--- config.mk ---
export PLATFORM = asap7
export DESIGN_NAME = bp_resolve_queue
export DESIGN_NICKNAME = d
export VERILOG_FILES = /design/src/rtl/bp_pkg.sv /design/src/rtl/bp_fifo.sv /design/src/rtl/bp_resolve_queue.sv
export SDC_FILE = /design/constraint.sdc
export NUM_CORES = 1
export LEC_CHECK = 0
export ABC_AREA = 1
export ABC_CLOCK_PERIOD_IN_PS = 1300
export CELL_PAD_IN_SITES_DETAIL_PLACEMENT = 1
export CELL_PAD_IN_SITES_GLOBAL_PLACEMENT = 1
export CORE_MARGIN = 0.75
export CORE_UTILIZATION = 30
export CORNER = WC
export CTS_CLUSTER_DIAMETER = 20
export DETAILED_ROUTE_END_ITERATION = 6
export DONT_BUFFER_PORTS = 1
export HOLD_SLACK_MARGIN = 15.0
export PLACE_DENSITY = 0.55
export SLEW_MARGIN = 40
export SYNTH_ARGS = -nofsm -noshare
export SYNTH_HDL_FRONTEND = slang
export SYNTH_SLANG_ARGS = --single-unit
--- constraint.sdc ---
# times in ps, capacitances in fF
create_clock -name clk -period 1300 [get_ports clk]
set_clock_uncertainty 10 [all_clocks]
set_input_delay 260 -clock clk [delete_from_list [all_inputs] [get_ports clk]]
set_output_delay 260 -clock clk [all_outputs]
set_load 5 [all_outputs]
--- src/rtl/bp_pkg.sv ---
// Shared definitions for the branch-prediction resolve queue.
//   BP_DBITS   : default PC width that bp_entry_t is built for
//   INSTSIZE   : byte stride of sequential instructions (for prediction streams)
//   bp_entry_t : one queue entry, {pc, pred_pc}, at the default PC width
//   bp_state_t : resolve-queue FSM state
package bp_pkg;

    localparam int BP_DBITS = 32;
    localparam int INSTSIZE = 4;

    typedef struct packed {
        logic [BP_DBITS-1:0] pc;
        logic [BP_DBITS-1:0] pred_pc;
    } bp_entry_t;

    typedef enum logic {
        RUN = 1'b0,   // normal push / resolve
        RDR = 1'b1    // single redirect cycle
    } bp_state_t;

endpackage

--- src/rtl/bp_fifo.sv ---
// Synchronous circular FIFO with a synchronous clear.
//   clk, reset  : clock, asynchronous active-low reset
//   clear       : empties the FIFO at the next edge (wins over push/pop)
//   push, wdata : write wdata at tail (ignored when full)
//   pop         : advance head (ignored when empty)
//   rdata       : entry at head (meaningless when empty)
//   full, empty : status flags
//   count       : number of valid entries, registered
module bp_fifo
    import bp_pkg::*;
#(
    parameter int W     = 64,
    parameter int DEPTH = 8
) (
    input  logic                       clk,
    input  logic                       reset,
    input  logic                       clear,
    input  logic                       push,
    input  logic [W-1:0]               wdata,
    input  logic                       pop,
    output logic [W-1:0]               rdata,
    output logic                       full,
    output logic                       empty,
    output logic [$clog2(DEPTH):0]     count
);

    localparam int PW = $clog2(DEPTH);
    localparam logic [PW:0] FULL_CNT = (PW+1)'(DEPTH);

    logic [W-1:0]  mem [DEPTH];
    logic [PW-1:0] head;
    logic [PW-1:0] tail;
    logic          do_push;
    logic          do_pop;

    assign full    = (count == FULL_CNT);
    assign empty   = (count == '0);
    assign do_push = push && !full;
    assign do_pop  = pop && !empty;
    assign rdata   = mem[head];

    // Pointers are exactly PW bits wide, so wrap modulo DEPTH is free.
    always_ff @(posedge clk or negedge reset) begin
        if (!reset) begin
            head  <= '0;
            tail  <= '0;
            count <= '0;
        end else if (clear) begin
            head  <= '0;
            tail  <= '0;
            count <= '0;
        end else begin
            if (do_push) tail <= tail + 1'b1;
            if (do_pop)  head <= head + 1'b1;
            case ({do_push, do_pop})
                2'b10:   count <= count + 1'b1;
                2'b01:   count <= count - 1'b1;
                default: count <= count;
            endcase
        end
    end

    // Storage needs no reset: count gates every read that matters.
    always_ff @(posedge clk) begin
        if (do_push && !clear) mem[tail] <= wdata;
    end

endmodule

--- src/rtl/bp_resolve_queue.sv ---
// In-order queue of fetch-time predictions checked against execution outcomes.
//   clk, reset        : clock, asynchronous active-low reset
//   push_*            : fetch pushes {pc, pred_pc}; push_ready is combinational
//   res_*             : AGEX resolves the oldest entry with the real next PC
//   redirect_valid/pc : one-cycle redirect/flush pulse and restart address
//   occupancy         : valid entries
//   res_error         : sticky flag for empty resolves and PC mismatches
//   br_count          : saturating count of popped control-flow resolves
//   mispredict_count  : saturating count of mispredicts
// Handshake: a push transfers on a cycle where push_valid && push_ready; a
// resolve is consumed on any RUN cycle with res_valid (there is no ready),
// popping the head when the queue is non-empty.
module bp_resolve_queue
    import bp_pkg::*;
#(
    parameter int DBITS = 32,
    parameter int DEPTH = 8,
    parameter int CNTW  = 32
) (
    input  logic                     clk,
    input  logic                     reset,
    input  logic                     push_valid,
    input  logic [DBITS-1:0]         push_pc,
    input  logic [DBITS-1:0]         push_pred_pc,
    output logic                     push_ready,
    input  logic                     res_valid,
    input  logic [DBITS-1:0]         res_pc,
    input  logic                     res_is_branch,
    input  logic [DBITS-1:0]         res_next_pc,
    output logic                     redirect_valid,
    output logic [DBITS-1:0]         redirect_pc,
    output logic [$clog2(DEPTH):0]   occupancy,
    output logic                     res_error,
    output logic [CNTW-1:0]          br_count,
    output logic [CNTW-1:0]          mispredict_count
);

    // Same layout as bp_entry_t, sized by DBITS.
    typedef struct packed {
        logic [DBITS-1:0] pc;
        logic [DBITS-1:0] pred_pc;
    } entry_t;

    bp_state_t state;
    bp_state_t state_next;
    entry_t    head_entry;
    entry_t    push_entry;
    logic      fifo_full;
    logic      fifo_empty;
    logic      res_take;
    logic      mispredict;
    logic      proto_err;
    logic      fifo_push;
    logic      fifo_pop;

    assign push_entry = '{pc: push_pc, pred_pc: push_pred_pc};

    // Deliberately independent of res_valid: a full queue never takes a push.
    assign push_ready = (state == RUN) && !fifo_full;

    always_comb begin
        state_next = state;
        res_take   = 1'b0;
        mispredict = 1'b0;
        proto_err  = 1'b0;
        fifo_push  = 1'b0;
        fifo_pop   = 1'b0;
        case (state)
            RUN: begin
                res_take   = res_valid && !fifo_empty;
                mispredict = res_take && (head_entry.pred_pc != res_next_pc);
                proto_err  = res_valid && (fifo_empty || head_entry.pc != res_pc);
                // A mispredict flushes everything, including a same-cycle push.
                fifo_push  = push_valid && push_ready && !mispredict;
                fifo_pop   = res_take && !mispredict;
                if (mispredict) state_next = RDR;
            end
            RDR: begin
                state_next = RUN;
            end
            default: state_next = RUN;
        endcase
    end

    bp_fifo #(
        .W     ($bits(entry_t)),
        .DEPTH (DEPTH)
    ) u_fifo (
        .clk   (clk),
        .reset (reset),
        .clear (mispredict),
        .push  (fifo_push),
        .wdata (push_entry),
        .pop   (fifo_pop),
        .rdata (head_entry),
        .full  (fifo_full),
        .empty (fifo_empty),
        .count (occupancy)
    );

    always_ff @(posedge clk or negedge reset) begin
        if (!reset) begin
            state            <= RUN;
            redirect_valid   <= 1'b0;
            redirect_pc      <= '0;
            res_error        <= 1'b0;
            br_count         <= '0;
            mispredict_count <= '0;
        end else begin
            state          <= state_next;
            redirect_valid <= mispredict;
            if (mispredict) redirect_pc <= res_next_pc;
            if (proto_err)  res_error   <= 1'b1;
            if (res_take && res_is_branch && br_count != '1)
                br_count <= br_count + 1'b1;
            if (mispredict && mispredict_count != '1)
                mispredict_count <= mispredict_count + 1'b1;
        end
    end

endmodule

Yosys cells after proc, flatten, opt, wreduce, memory -nomap -nowiden
Memories as Yosys holds them, arrays and structs flattened.
Index checks and enable logic that the tools add are counted.
{"block": "totals", "reg_bits": 109, "ramBits": 512, "inputBits": 133, "output_inout_bits": 103, "elab_cells": 61, "memories": 1}
{"block": "classes", "n_addsub": 6, "eq_ne": 7, "muxes": 15, "n_bitwise": 1, "reduce_logical": 22}
{"name": "u_fifo.mem", "depth": 8, "width": 64, "read_ports": 1, "rd_clocked_by_memory_dff": 0, "write_ports": 1, "line_no": "bp_fifo.sv:30", "source": "logic [W-1:0] mem [DEPTH];"}
{"operator": "$add 32x1->32 const B", "count": 2}
{"operator": "$ne 32x32->1", "count": 2}
{"operator": "$ne 32x32->1 const B", "count": 2}
{"operator": "$logic_and 1x1->1", "count": 13}
{"operator": "$mux 3", "count": 4}
{"operator": "$mux 1", "count": 8}
{"operator": "$pmux 4 s2", "count": 1}
{"operator": "$add 3x1->3 const B", "count": 2}
{"operator": "$add 4x1->4 const B", "count": 1}
{"operator": "$eq 4x4->1 const B", "count": 1}
{"operator": "$logic_not 1->1", "count": 4}
{"operator": "$logic_not 4->1", "count": 1}
{"operator": "$mux 4", "count": 1}
{"operator": "$reduce_bool 2->1", "count": 2}
{"operator": "$sub 4x1->4 const B", "count": 1}
{"operator": "$reduce_bool 3->1", "count": 1}
{"operator": "$eq 2x1->1 const B", "count": 1}
{"operator": "$eq 2x2->1 const B", "count": 1}
{"operator": "$pmux 1 s2", "count": 1}
{"operator": "$logic_or 1x1->1", "count": 1}
{"operator": "$not 1->1", "count": 1}

Depth between registers and ports, before layout
Gate-level depths: netlist of the first run.
{"block": "logic_depth", "ltp_word": 11, "mapped_depth": 21, "mapped_depth_nobuf": 18}

Modules after synthesis
A second synthesis of the first run with hierarchy kept.
{"block": "unflattened", "cells_unflattened": 3477, "area_unflattened_um2": 521.818}
{"mod": "bp_fifo", "instances": 1, "cells_each": 2663, "area_per_inst_um2": 411.491, "seq_area_each_um2": 153.090}
{"mod": "bp_resolve_queue", "instances": 1, "cells_each": 814, "area_per_inst_um2": 110.327, "seq_area_each_um2": 37.150}

Worst setup path after synthesis of the first run
No wires, ideal clock.
{"block": "synth_timing", "path_kind": "reg-to-reg", "start": "reg mispredict_count[2]", "end": "reg mispredict_count[28]", "setup_ps": 36.9, "arrival_ps": 693.5, "t_required_ps": 1253.1, "path_slack_ps": 559.7, "stages_incl_launch_ff": 19, "n_path_buf": 2, "synth_period_minus_slack_ps": 740.3, "path_cell_list": "DFFASRHQNx1 -> INVx2 -> AND2x2 -> NAND2x1 -> NOR2x1 -> NAND2x1 -> NOR2x1 -> AND2x2 -> AND3x1 -> BUFx3 -> NAND2x1 -> NOR2x1 -> AND2x2 -> INVx1 -> OR3x1 -> NAND2x1 -> BUFx3 -> NAND2x1 -> OAI21x1"}
{"block": "synth_via", "elab_chain_cells": 2, "word_cells_on_any_way": 3, "classes_between": "add/sub (1); eq/ne (1); reduce/logical (1)"}
{"element": "start, declared", "line_no": "bp_resolve_queue.sv:35", "source": "output logic [CNTW-1:0] mispredict_count"}
{"element": "start signal, assigned", "line_no": "bp_resolve_queue.sv:117", "source": "mispredict_count <= mispredict_count + 1'b1;"}
{"element": "parallel branches: the longest is 2 deep, another holds $add 32x1->32"}
Several ways; the timed one is not identified.
A chain may end at the register's enable or synchronous reset.

Worst setup path after layout of the first run
{"block": "layout_timing", "start": "reg u_fifo.head[1]", "end": "mem u_fifo.mem[1][11]"}
{"block": "layout_via", "elab_chain_cells": 10, "word_cells_on_any_way": 12, "classes_between": "eq/ne (1); mux (4); reduce/logical (6); memory (1)"}
{"element": "start, declared", "line_no": "bp_fifo.sv:31", "source": "logic [PW-1:0] head;"}
{"element": "start signal, assigned", "line_no": "bp_fifo.sv:54", "source": "if (do_pop) head <= head + 1'b1;"}
{"element": "$mem_v2 8x64 *"}
{"element": "$ne 32x32->1 *", "line_no": "bp_resolve_queue.sv:71", "source": "mispredict = res_take && (head_entry.pred_pc != res_next_pc);"}
{"element": "$logic_and 1x1->1 *", "line_no": "bp_resolve_queue.sv:71"}
{"element": "$logic_not 1->1", "line_no": "bp_resolve_queue.sv:74", "source": "fifo_push = push_valid && push_ready && !mispredict;"}
{"element": "$logic_and 1x1->1", "line_no": "bp_resolve_queue.sv:74"}
{"element": "$mux 1", "line_no": "bp_resolve_queue.sv:68", "source": "case (state)"}
{"element": "$logic_and 1x1->1", "line_no": "bp_fifo.sv:38", "source": "assign do_push = push && !full;"}
{"element": "$logic_and 1x1->1 *", "line_no": "bp_fifo.sv:65", "source": "if (do_push && !clear) mem[tail] <= wdata;"}
{"element": "$mux 1 *", "line_no": "bp_fifo.sv:65"}
{"element": "$mux 1 (not written as such) *", "line_no": "bp_fifo.sv:65"}
{"element": "end, declared", "line_no": "bp_fifo.sv:30"}
Every way passes the cells marked *; elsewhere a longest branch is shown, timed or not.

==> results of run 1 <==
-- cell families after synthesis --
logic type / after synthesis
and+or+nand+nor: 1450
adders and majority gates: 1
DFF: 620
buffers and inverters: 823
xor gates and xnor gates: 73
AOI/OAI and AO/OA: 1215
other: 1
-- cells in the mapped netlist --
cell type | number | area share (%)
AO221x1 | 8 | 0.23
INVx3 | 2 | 0.029
AND2x4 | 1 | 0.029
OA22x2 | 11 | 0.31
TIEHIx1 | 1 | 0.0086
BUFx3 | 59 | 1.0
BUFx2 | 163 | 2.3
AND4x1 | 10 | 0.20
DFFASRHQNx1 | 108 | 8.0
NAND3x1 | 41 | 1.3
BUFx4 | 1 | 0.020
AOI221x1 | 11 | 0.44
NOR3x1 | 5 | 0.16
OR4x1 | 1 | 0.020
OR3x1 | 199 | 3.4
MAJx2 | 1 | 0.026
OA21x2 | 202 | 4.0
BUFx6f | 23 | 0.66
INVx1 | 532 | 4.6
XNOR2x2 | 9 | 0.28
INVx2 | 4 | 0.046
DFFHQNx1 | 512 | 29
OAI22x1 | 3 | 0.086
BUFx12f | 19 | 0.98
NAND2x1 | 609 | 10
OAI21x1 | 215 | 4.9
NOR2x1 | 496 | 8.5
AND3x1 | 37 | 0.64
OA211x2 | 7 | 0.16
AOI211x1 | 2 | 0.069
AOI22x1 | 10 | 0.29
BUFx4f | 13 | 0.30
AO21x1 | 543 | 9.3
AO22x1 | 5 | 0.13
NOR2x2 | 3 | 0.086
AND5x1 | 3 | 0.069
XOR2x2 | 64 | 2.0
AO32x1 | 15 | 0.34
NAND2x2 | 1 | 0.029
BUFx5 | 7 | 0.16
AOI21x1 | 183 | 4.2
AND2x2 | 44 | 0.76
-- registers in the layout, indices dropped and copies added, names as in the netlist --
name              flops
u_fifo.tail           3
br_count             32
mispredict_count     32
res_error             1
redirect_valid        1
u_fifo.count          4
u_fifo.head           3
redirect_pc          32
u_fifo.mem          512
-- report_power, final --
part / total [µW] / internal [µW] / switching [µW]
Combinational: 1350 / 578 / 765
Clock: 413 / 237 / 175
Sequential: 901 / 787 / 111
-- routing by layer --
layer  vias to the layer above  GRT usage [%]
M7                           -              0
M6                           0              0
M5                           4           2.11
M4                         249           2.17
M3                        1090           18.4
M2                       20157           21.7
M1                       13300              -
-- cells in the final DEF (no fill, tap or decap), types with 16 or more instances in the layout --
cell,n
NAND2x1,609
AO21x1,543
INVx1,529
DFFHQNx1,512
NOR2x1,496
OAI21x1,215
OA21x2,202
OR3x1,199
AOI21x1,183
DFFASRHQNx1,108
TIEHIx1,108
XOR2x2,64
BUFx16f,61
AND2x2,44
NAND3x1,41
BUFx6f,40
AND3x1,37
BUFx3,25
BUFx2,23
BUFx5,16
-- cell type report --
class,count,area share (%)
clock buffers,67,3.43
clock inverters,11,0.143
inverters,538,4.45
multi-input cells,2739,49.5
flip-flops and latches,620,35.2
well taps,381,2.06
tie cells,108,0.875
repair buffers,142,4.29
-- stage by stage --
| step | instances | worst slack [ps] | util, % |
|---|---|---|---|
| floorplan | 4290 | 560 | - |
| global placement | 4459 | 125 | 29.9 |
| detailed placement | 4491 | 128 | 30.4 |
| CTS | 4569 | 116 | 31.5 |
| global route | 4606 | 70.0 | 32.0 |
| finish | 4606 | 113 | 32.0 |
-- how the worst max path moves through the flow --
stage / cells after the start / startpoint / slack, ps / endpoint
floorplan: 18 / mispredict_count[2] / 560 / mispredict_count[28]
global placement: 19 / u_fifo.head[0] / 125 / u_fifo.mem[1][43]
detailed placement: 20 / u_fifo.head[0] / 128 / u_fifo.mem[7][11]
CTS: 20 / u_fifo.head[0] / 116 / u_fifo.mem[7][19]
global route: 20 / u_fifo.head[1] / 70 / u_fifo.mem[1][11]
finish: 20 / u_fifo.head[1] / 113 / u_fifo.mem[1][11]
==> out/results.ini, run 1 <==
[run_status]
status = finished clean

[layout]
finalInstanceArea_um2 = 540
nNetsFinal = 4324
multi_input_area_um2 = 268
seqCellArea_um2 = 190
drive_above_1_share_pct = 13.5
num-fill-cells = 9301
syn_to_final_growth_pct = 6.05
diodes = 0

[clocking]
hold_buffers = 0
cts_tree = built
ctsResizeCount = 0
cts_max_level = 2
cts_setup_buffers = 0
cts_root_buffer = BUFx8
cts_buffer_depth = 3
clk_latency_ps = 148
clk_pin_slew_ps = 22
cts_buffers = 42
cts_sinks = 620

[worst_setup_path]
path_buf_inv = 6
crit_arrival_ps = 1300
worst_path_max_delay_cell = DFFASRHQNx1
r2r_start = u_fifo.head[1]
worst_setup_path_start_kind = flop
critPathMaxStageDelay_ps = 156
reg2reg_to = u_fifo.mem[1][11]
cpMostUsedCell = NAND2x1
worstPathRequired_ps = 1412
critPathMaxFanout = 47
path_cells = BUFx5 > BUFx6f > OAI21x1 > NOR2x1 > INVx1 > AOI21x1 > OAI21x1 > NAND2x1 > NAND2x1 > NOR2x1 > NAND2x1 > NOR2x1 > NAND2x2 > AOI21x1 > AND2x4 > INVx8 > BUFx16f > BUFx24 > OR3x1 > NAND2x1
critPathCaptureType = flop
critPathTopFamily = buffers and inverters
r2r_cells = 20
r2r_slack_ps = 113
crit_type = flop to flop

[global_routing]
grt_pass1_vias = 32044
grt_pass1_wl_um = 20300
grt_use_total_pct = 9.12
grt_max_degree = 109
overflow = 0

[yosys]
netlist_area_um2 = 509
synthCells = 4183
yosysWarnings = 1
ys_seq_elements = 620
synth_comb_area_leader = simple AND/OR/NAND/NOR gates
yosys.cell_types.count = 42
synth_compound_area_share_pct = 24.5
synth-xor-area-share_pct = 2.30
yosys.area_share.simple_pct = 25.7
synth_fa_ha_area_share_pct = 0.0258
avgSynthCellArea_um2 = 0.122
ys_seq_area_share_pct = 37.3

[floorplan]
chipWidth_um = 42.7
dieArea_mm2 = 0.00182
initial_utilization_pct = 30.2
core_area_mm2 = 0.00169
die_h_um = 42.7
io_pins = 236
rows = 152

[drt]
wire_per_inst_um = 3.05
vias = 34800
drc = 0
antenna_left = 0
viasPerCell = 7.56
drt-initial-drc-count = 498
wl_m2_um = 6030
dr_wl_m4_um = 901
wl_m3_um = 6590
dr.pass1.iters = 4
wl_um = 14000

[place]
placed_area_um2 = 513
place.gp.congestion = 0.540
io_buffers = 0
post-dp-hpwl_um = 9290

[sta]
worst_hold_slack_ps = 68.9
period_needed_ps = 1187
fin_crit_sh_pct = 91.3
hold_viol = 0
setup_violations = 0
rsz0062_at_grt = false
slew_headroom_pct = 38.5
final_max_slew_viol_count = 0
worst-slew-pin-transition_ps = 197
max_freq_mhz = 842
setup_tns_ps = 0

[pwr]
p_leak_uw = 6.20
powerDensity_mw_per_mm2 = 4920
finalPower_uw = 2660
peakVddDrop_v = 0.00169

[job]
maxCapViolCount = 0

[hold_path]
hp-class = input port to async pin

Note: power is estimated with default switching activity, not from simulation.
==> inputs of run 2 (changes only) <==
--- a/config.mk
+++ b/config.mk
@@ -9,6 +9,7 @@
 export ABC_CLOCK_PERIOD_IN_PS = 1300
 export CELL_PAD_IN_SITES_DETAIL_PLACEMENT = 1
 export CELL_PAD_IN_SITES_GLOBAL_PLACEMENT = 1
+export CORE_ASPECT_RATIO = 0.9
 export CORE_MARGIN = 0.75
 export CORE_UTILIZATION = 30
 export CORNER = WC
==> run 2 against run 1 <==
Cell area rose by 1.4%; first-iteration DRC count grew 14%; register-to-register slack worse by 26 ps; sequential cell count did not move; maximum frequency shrank 2.1%; largest power group unchanged.
==> out/results.ini, run 2 (same netlist as run 1, synthesis figures left out) <==
[run_status]
status = finished clean

[layout]
syn_to_final_growth_pct = 7.53
drive_above_1_share_pct = 13.5
top_register = u_fifo.mem
final_cells = 4584
fin_util_pct = 32.4
layout_commonest_cell = NAND2x1
diodes = 0
final_cell_mix = 609 x NAND2x1, 543 x AO21x1, 528 x INVx1
largest_reg_flops = 512
nNetsFinal = 4322

[worst_setup_path]
critPathMaxFanout = 60
worst_setup_path_start_kind = flop
crit_type = flop to flop
worstPathRequired_ps = 1391
critPathCaptureType = flop
crit_arrival_ps = 1304

[place]
place.gp.congestion = 0.536
post-dp-hpwl_um = 9130
io_buffers = 0
place_inst = 4465

[pwr]
power_switching_uw = 1060
power_frac_comb_pct = 50.1
internal_power_uw = 1670
seqPwrFrac_pct = 32.9
clock_power_share_pct = 17.1
powerDensity_mw_per_mm2 = 5010
p_leak_uw = 6.40
peakVddDrop_v = 0.00187
netSwitchingFraction_pct = 38.8

[sta]
period_needed_ps = 1213
setup_tns_ps = 0
setup_violations = 0
hold_viol = 0
fin_crit_sh_pct = 93.3
slew_headroom_pct = 42.9
final_max_slew_viol_count = 0
rsz0062_at_grt = false
max_freq_mhz = 824
worst_hold_slack_ps = 70.6
worst-slew-pin-transition_ps = 183

[floorplan]
die_h_um = 40.6
initial_utilization_pct = 30.2
io_pins = 236
rows = 144
core_area_mm2 = 0.00169
dieArea_mm2 = 0.00182
chipWidth_um = 44.9

[clocking]
cts_tree = built
cts_max_level = 2
cts_buffers = 42
cts_root_buffer = BUFx16f
hold_buffers = 0
clk_pin_slew_ps = 21
cts_setup_buffers = 0
clk_latency_ps = 128
ctsResizeCount = 0
cts_sinks = 620
cts_buffer_depth = 3

[job]
maxCapViolCount = 0

[drt]
wire_per_inst_um = 3.01
viasPerCell = 7.56
drt-initial-drc-count = 566
antenna_left = 0
dr.pass1.iters = 4
vias = 34666
wl_um = 13800
drc = 0

[global_routing]
grt_max_degree = 81
grt_use_total_pct = 8.89
overflow = 0
grt_pass1_vias = 31795
grt_pass1_wl_um = 20000

[hold_path]
hp-class = flop to flop

run 2: cell count changes in the layout (fill, tap and decap cells not counted), sizes merged:
cell / change
CKINVDC: +2
BUF: -5
INV: +1
run 2: worst max-delay path, cell delays in order, from the launching register on:
cell	delay [ps]
DFFASRHQNx1	115
INVx6	57
BUFx5	67
BUFx16f	38
BUFx12	54
BUFx2	77
NOR2x1	31
OAI21x1	22
AOI21x1	25
OAI21x1	18
NAND2x1	31
NAND2x1	23
NOR2x1	22
NAND2x1	23
NOR2x2	25
NAND2x2	20
AOI21x1	70
AND2x4	111
INVx11	46
BUFx24	61
BUFx24	56
BUFx3	58
OR3x1	52
NAND2x1	18
run 2: cell type report:
cell class,instances,area [µm²]
timing repair buffer,140,27.4
tie,108,4.72
tap,361,10.5
sequential,620,190
multi-input combinational,2739,268
fill,9304,1140
clock inverter,14,2.13
inverter,538,24.1
clock buffer,64,21.0
run 2: power groups by stage:
stage,logic (µW),clock network (µW),registers (µW)
finish,1370,468,902
global route,1450,489,914
detailed placement,1350,0,917
floorplan,1170,0,901
CTS,1350,475,903
global placement,1290,0,918
run 2: stage by stage:
stage / cell area, µm² / setup slack [ps] / power, µW
3_3_place_gp: 503 / 88.9 / 2210
2_1_floorplan: 514 / 560 / 2080
5_1_grt: 548 / 35.7 / 2850
3_5_place_dp: 514 / 95.6 / 2260
6_report: 548 / 86.9 / 2740
4_1_cts: 537 / 89.9 / 2730
run 2: path summary, 6_finish.rpt:
check | start | to | slack [ps] | cells past startpoint
max in group asynchronous | reset | mispredict_count[8] | 1022 | 2
max reg2reg | u_fifo.head[0] | u_fifo.mem[5][41] | 87 | 23
max | u_fifo.head[0] | u_fifo.mem[5][41] | 87 | 23
min in group asynchronous | reset | redirect_pc[0] | 93 | 0
min | br_count[31] | br_count[31] | 71 | 1
min reg2reg | br_count[31] | br_count[31] | 71 | 1
run 2: metal layers:
layer  GRT usage (%)  part of all wire (%)  wire length (µm)
M2              21.8                    44              6080
M3              17.5                    46              6380
M4              2.45                   7.1               979
M5              1.58                   2.5               347
M6                 0                     0                 0
M7                 0                     0                 0
==> inputs of run 3 (changes only) <==
--- a/config.mk
+++ b/config.mk
@@ -6,18 +6,17 @@
 export NUM_CORES = 1
 export LEC_CHECK = 0
 export ABC_AREA = 1
-export ABC_CLOCK_PERIOD_IN_PS = 1300
+export ABC_CLOCK_PERIOD_IN_PS = 1230
 export CELL_PAD_IN_SITES_DETAIL_PLACEMENT = 1
 export CELL_PAD_IN_SITES_GLOBAL_PLACEMENT = 1
 export CORE_ASPECT_RATIO = 0.9
-export CORE_MARGIN = 0.75
-export CORE_UTILIZATION = 30
+export CORE_UTILIZATION = 51
 export CORNER = WC
 export CTS_CLUSTER_DIAMETER = 20
 export DETAILED_ROUTE_END_ITERATION = 6
 export DONT_BUFFER_PORTS = 1
 export HOLD_SLACK_MARGIN = 15.0
-export PLACE_DENSITY = 0.55
+export PLACE_DENSITY = 0.84
 export SLEW_MARGIN = 40
 export SYNTH_ARGS = -nofsm -noshare
 export SYNTH_HDL_FRONTEND = slang
==> constraint.sdc (replaced) <==
# times in ps, capacitances in fF
create_clock -name clk -period 1230 [get_ports clk]
set_clock_uncertainty 10 [all_clocks]
set_input_delay 246 -clock clk [delete_from_list [all_inputs] [get_ports clk]]
set_output_delay 246 -clock clk [all_outputs]
set_load 5 [all_outputs]
==> run 3 against run 2 <==
Critical path depth down 2; maximum frequency up 13%; core utilization up 22 points; hold slack worse by 9.4 ps; total power about the same; critical path type unchanged; critical endpoint is now u_fifo.mem[5][52].
==> out/results.ini, run 3 (same netlist as run 1, synthesis figures left out) <==
[clocking]
cts_tree = built
hold_buffers = 0
ctsResizeCount = 0
clk_pin_slew_ps = 24
clk_latency_ps = 143
cts_buffer_depth = 3
cts_root_buffer = BUFx8
cts_setup_buffers = 0
cts_max_level = 2
cts_buffers = 37
cts_sinks = 620

[layout]
syn_to_final_growth_pct = 4.76
seqCellArea_um2 = 190
multi_input_area_um2 = 268
num-fill-cells = 6833
layout_commonest_cell = NAND2x1
diodes = 0
largest_reg_flops = 512
drive_above_1_share_pct = 12.9
nNetsFinal = 4295
final_cell_mix = 609 x NAND2x1, 543 x AO21x1, 528 x INVx1
top_register = u_fifo.mem
final_cells = 4467

[global_routing]
overflow = 0
grt_pass1_vias = 32518
grt_max_degree = 105
grt_use_total_pct = 12.8
grt_pass1_wl_um = 18400

[worst_setup_path]
crit_arrival_ps = 1172
critPathMaxFanout = 89
cpMostUsedCell = NAND2x1
worstPathRequired_ps = 1333
worst_setup_path_start_kind = flop
critPathCaptureType = flop
r2r_slack_ps = 161
worst_path_max_delay_cell = DFFASRHQNx1
path_cells = INVx6 > NOR2x1 > BUFx5 > BUFx16f > BUFx12f > NAND2x1 > NAND2x1 > NOR2x1 > OAI21x1 > NAND2x1 > NAND2x1 > NOR2x1 > NAND2x1 > NOR2x1 > NAND2x2 > AOI21x1 > AND2x4 > INVx8 > BUFx6f > OR3x1 > NAND2x1
critPathMaxStageDelay_ps = 155
r2r_cells = 21
crit_type = flop to flop

[drt]
antenna_left = 0
drt-initial-drc-count = 634
wire_per_inst_um = 2.75
drc = 0
dr.pass1.iters = 4
vias = 35340
wl_um = 12300
viasPerCell = 7.91

[sta]
worst-slew-pin-transition_ps = 191
period_needed_ps = 1069
setup_tns_ps = 0
max_freq_mhz = 935
fin_crit_sh_pct = 86.9
hold_viol = 0
final_max_slew_viol_count = 0
setup_violations = 0
slew_headroom_pct = 40.4
rsz0062_at_grt = false

[job]
maxCapViolCount = 0

[floorplan]
dieArea_mm2 = 0.00113
die_h_um = 32.0
core_area_um2 = 988
initial_utilization_pct = 51.6
rows = 110
io_pins = 236
chipWidth_um = 35.3

[place]
post-dp-hpwl_um = 8280
place_inst = 4376
io_buffers = 0
place.gp.congestion = 0.559

[hold_path]
hp-class = input port to async pin

[run_status]
status = finished clean

[pwr]
peakVddDrop_v = 0.00194
p_leak_uw = 6.12
powerDensity_mw_per_mm2 = 5140

[run 3: cell types whose count changed in the layout (fill, tap and decap cells not counted), moves of 4 or more]
cell | before | now
BUFx16f | 39 | 61
BUFx2 | 18 | 13
BUFx24 | 44 | 5
BUFx3 | 23 | 14
BUFx5 | 15 | 20
BUFx6f | 28 | 14
BUFx8 | 1 | 6
INVx3 | 7 | 11
[run 3: worst paths after layout]
kind / startpoint / endpoint
hold reg to reg: res_error / res_error
max in group asynchronous: reset / mispredict_count[17]
hold / removal: reset / redirect_pc[5]
min in group clk: res_error / res_error
setup reg to reg: u_fifo.head[0] / u_fifo.mem[5][52]
setup / recovery: u_fifo.head[0] / u_fifo.mem[5][52]
[run 3: cell type report]
| cell class | count | area share [%] |
|---|---|---|
| clock buffers | 55 | 2.63 |
| clock inverters | 13 | 0.314 |
| inverters | 538 | 4.50 |
| multi-input cells | 2739 | 50.2 |
| flip-flops and latches | 620 | 35.7 |
| well taps | 276 | 1.51 |
| tie cells | 108 | 0.885 |
| repair buffers | 118 | 4.36 |
[run 3: where the power goes]
group	internal [µW]	switching, µW	total [µW]
clock network	191	173	365
registers	832	122	955
logic	614	804	1420
total	1640	1100	2740
[run 3: stage by stage]
stage | hold slack (ps) | power, µW | util, % | worst slack, ps | cell area, µm²
after floorplan | 67.4 | 2190 | - | 490 | 514
after global placement | 71.0 | 2290 | 50.7 | 221 | 501
after detailed placement | 72.5 | 2360 | 51.7 | 209 | 511
after CTS | 51.4 | 2720 | 53.3 | 196 | 527
after global routing | 49.2 | 2840 | 54.0 | 123 | 534
final | 61.2 | 2740 | 54.0 | 161 | 534
[run 3: worst max-delay path: cells and delay by family (launching register included)]
kind | cells | cell delay [ps]
AOI/OAI and AO/OA | 2 | 88
buffers and inverters | 6 | 338
DFF | 1 | 155
and+or+nand+nor | 13 | 396
[run 3: routing by layer]
layer  global-route usage [%]  vias up  routed length (µm)
M1                          -    13237                   -
M2                       30.6    19876                4670
M3                       26.1     1981                5870
M4                       3.40      242                1410
M5                       2.33        4                 339
M6                          0        0                  13
M7                          0        -                   0
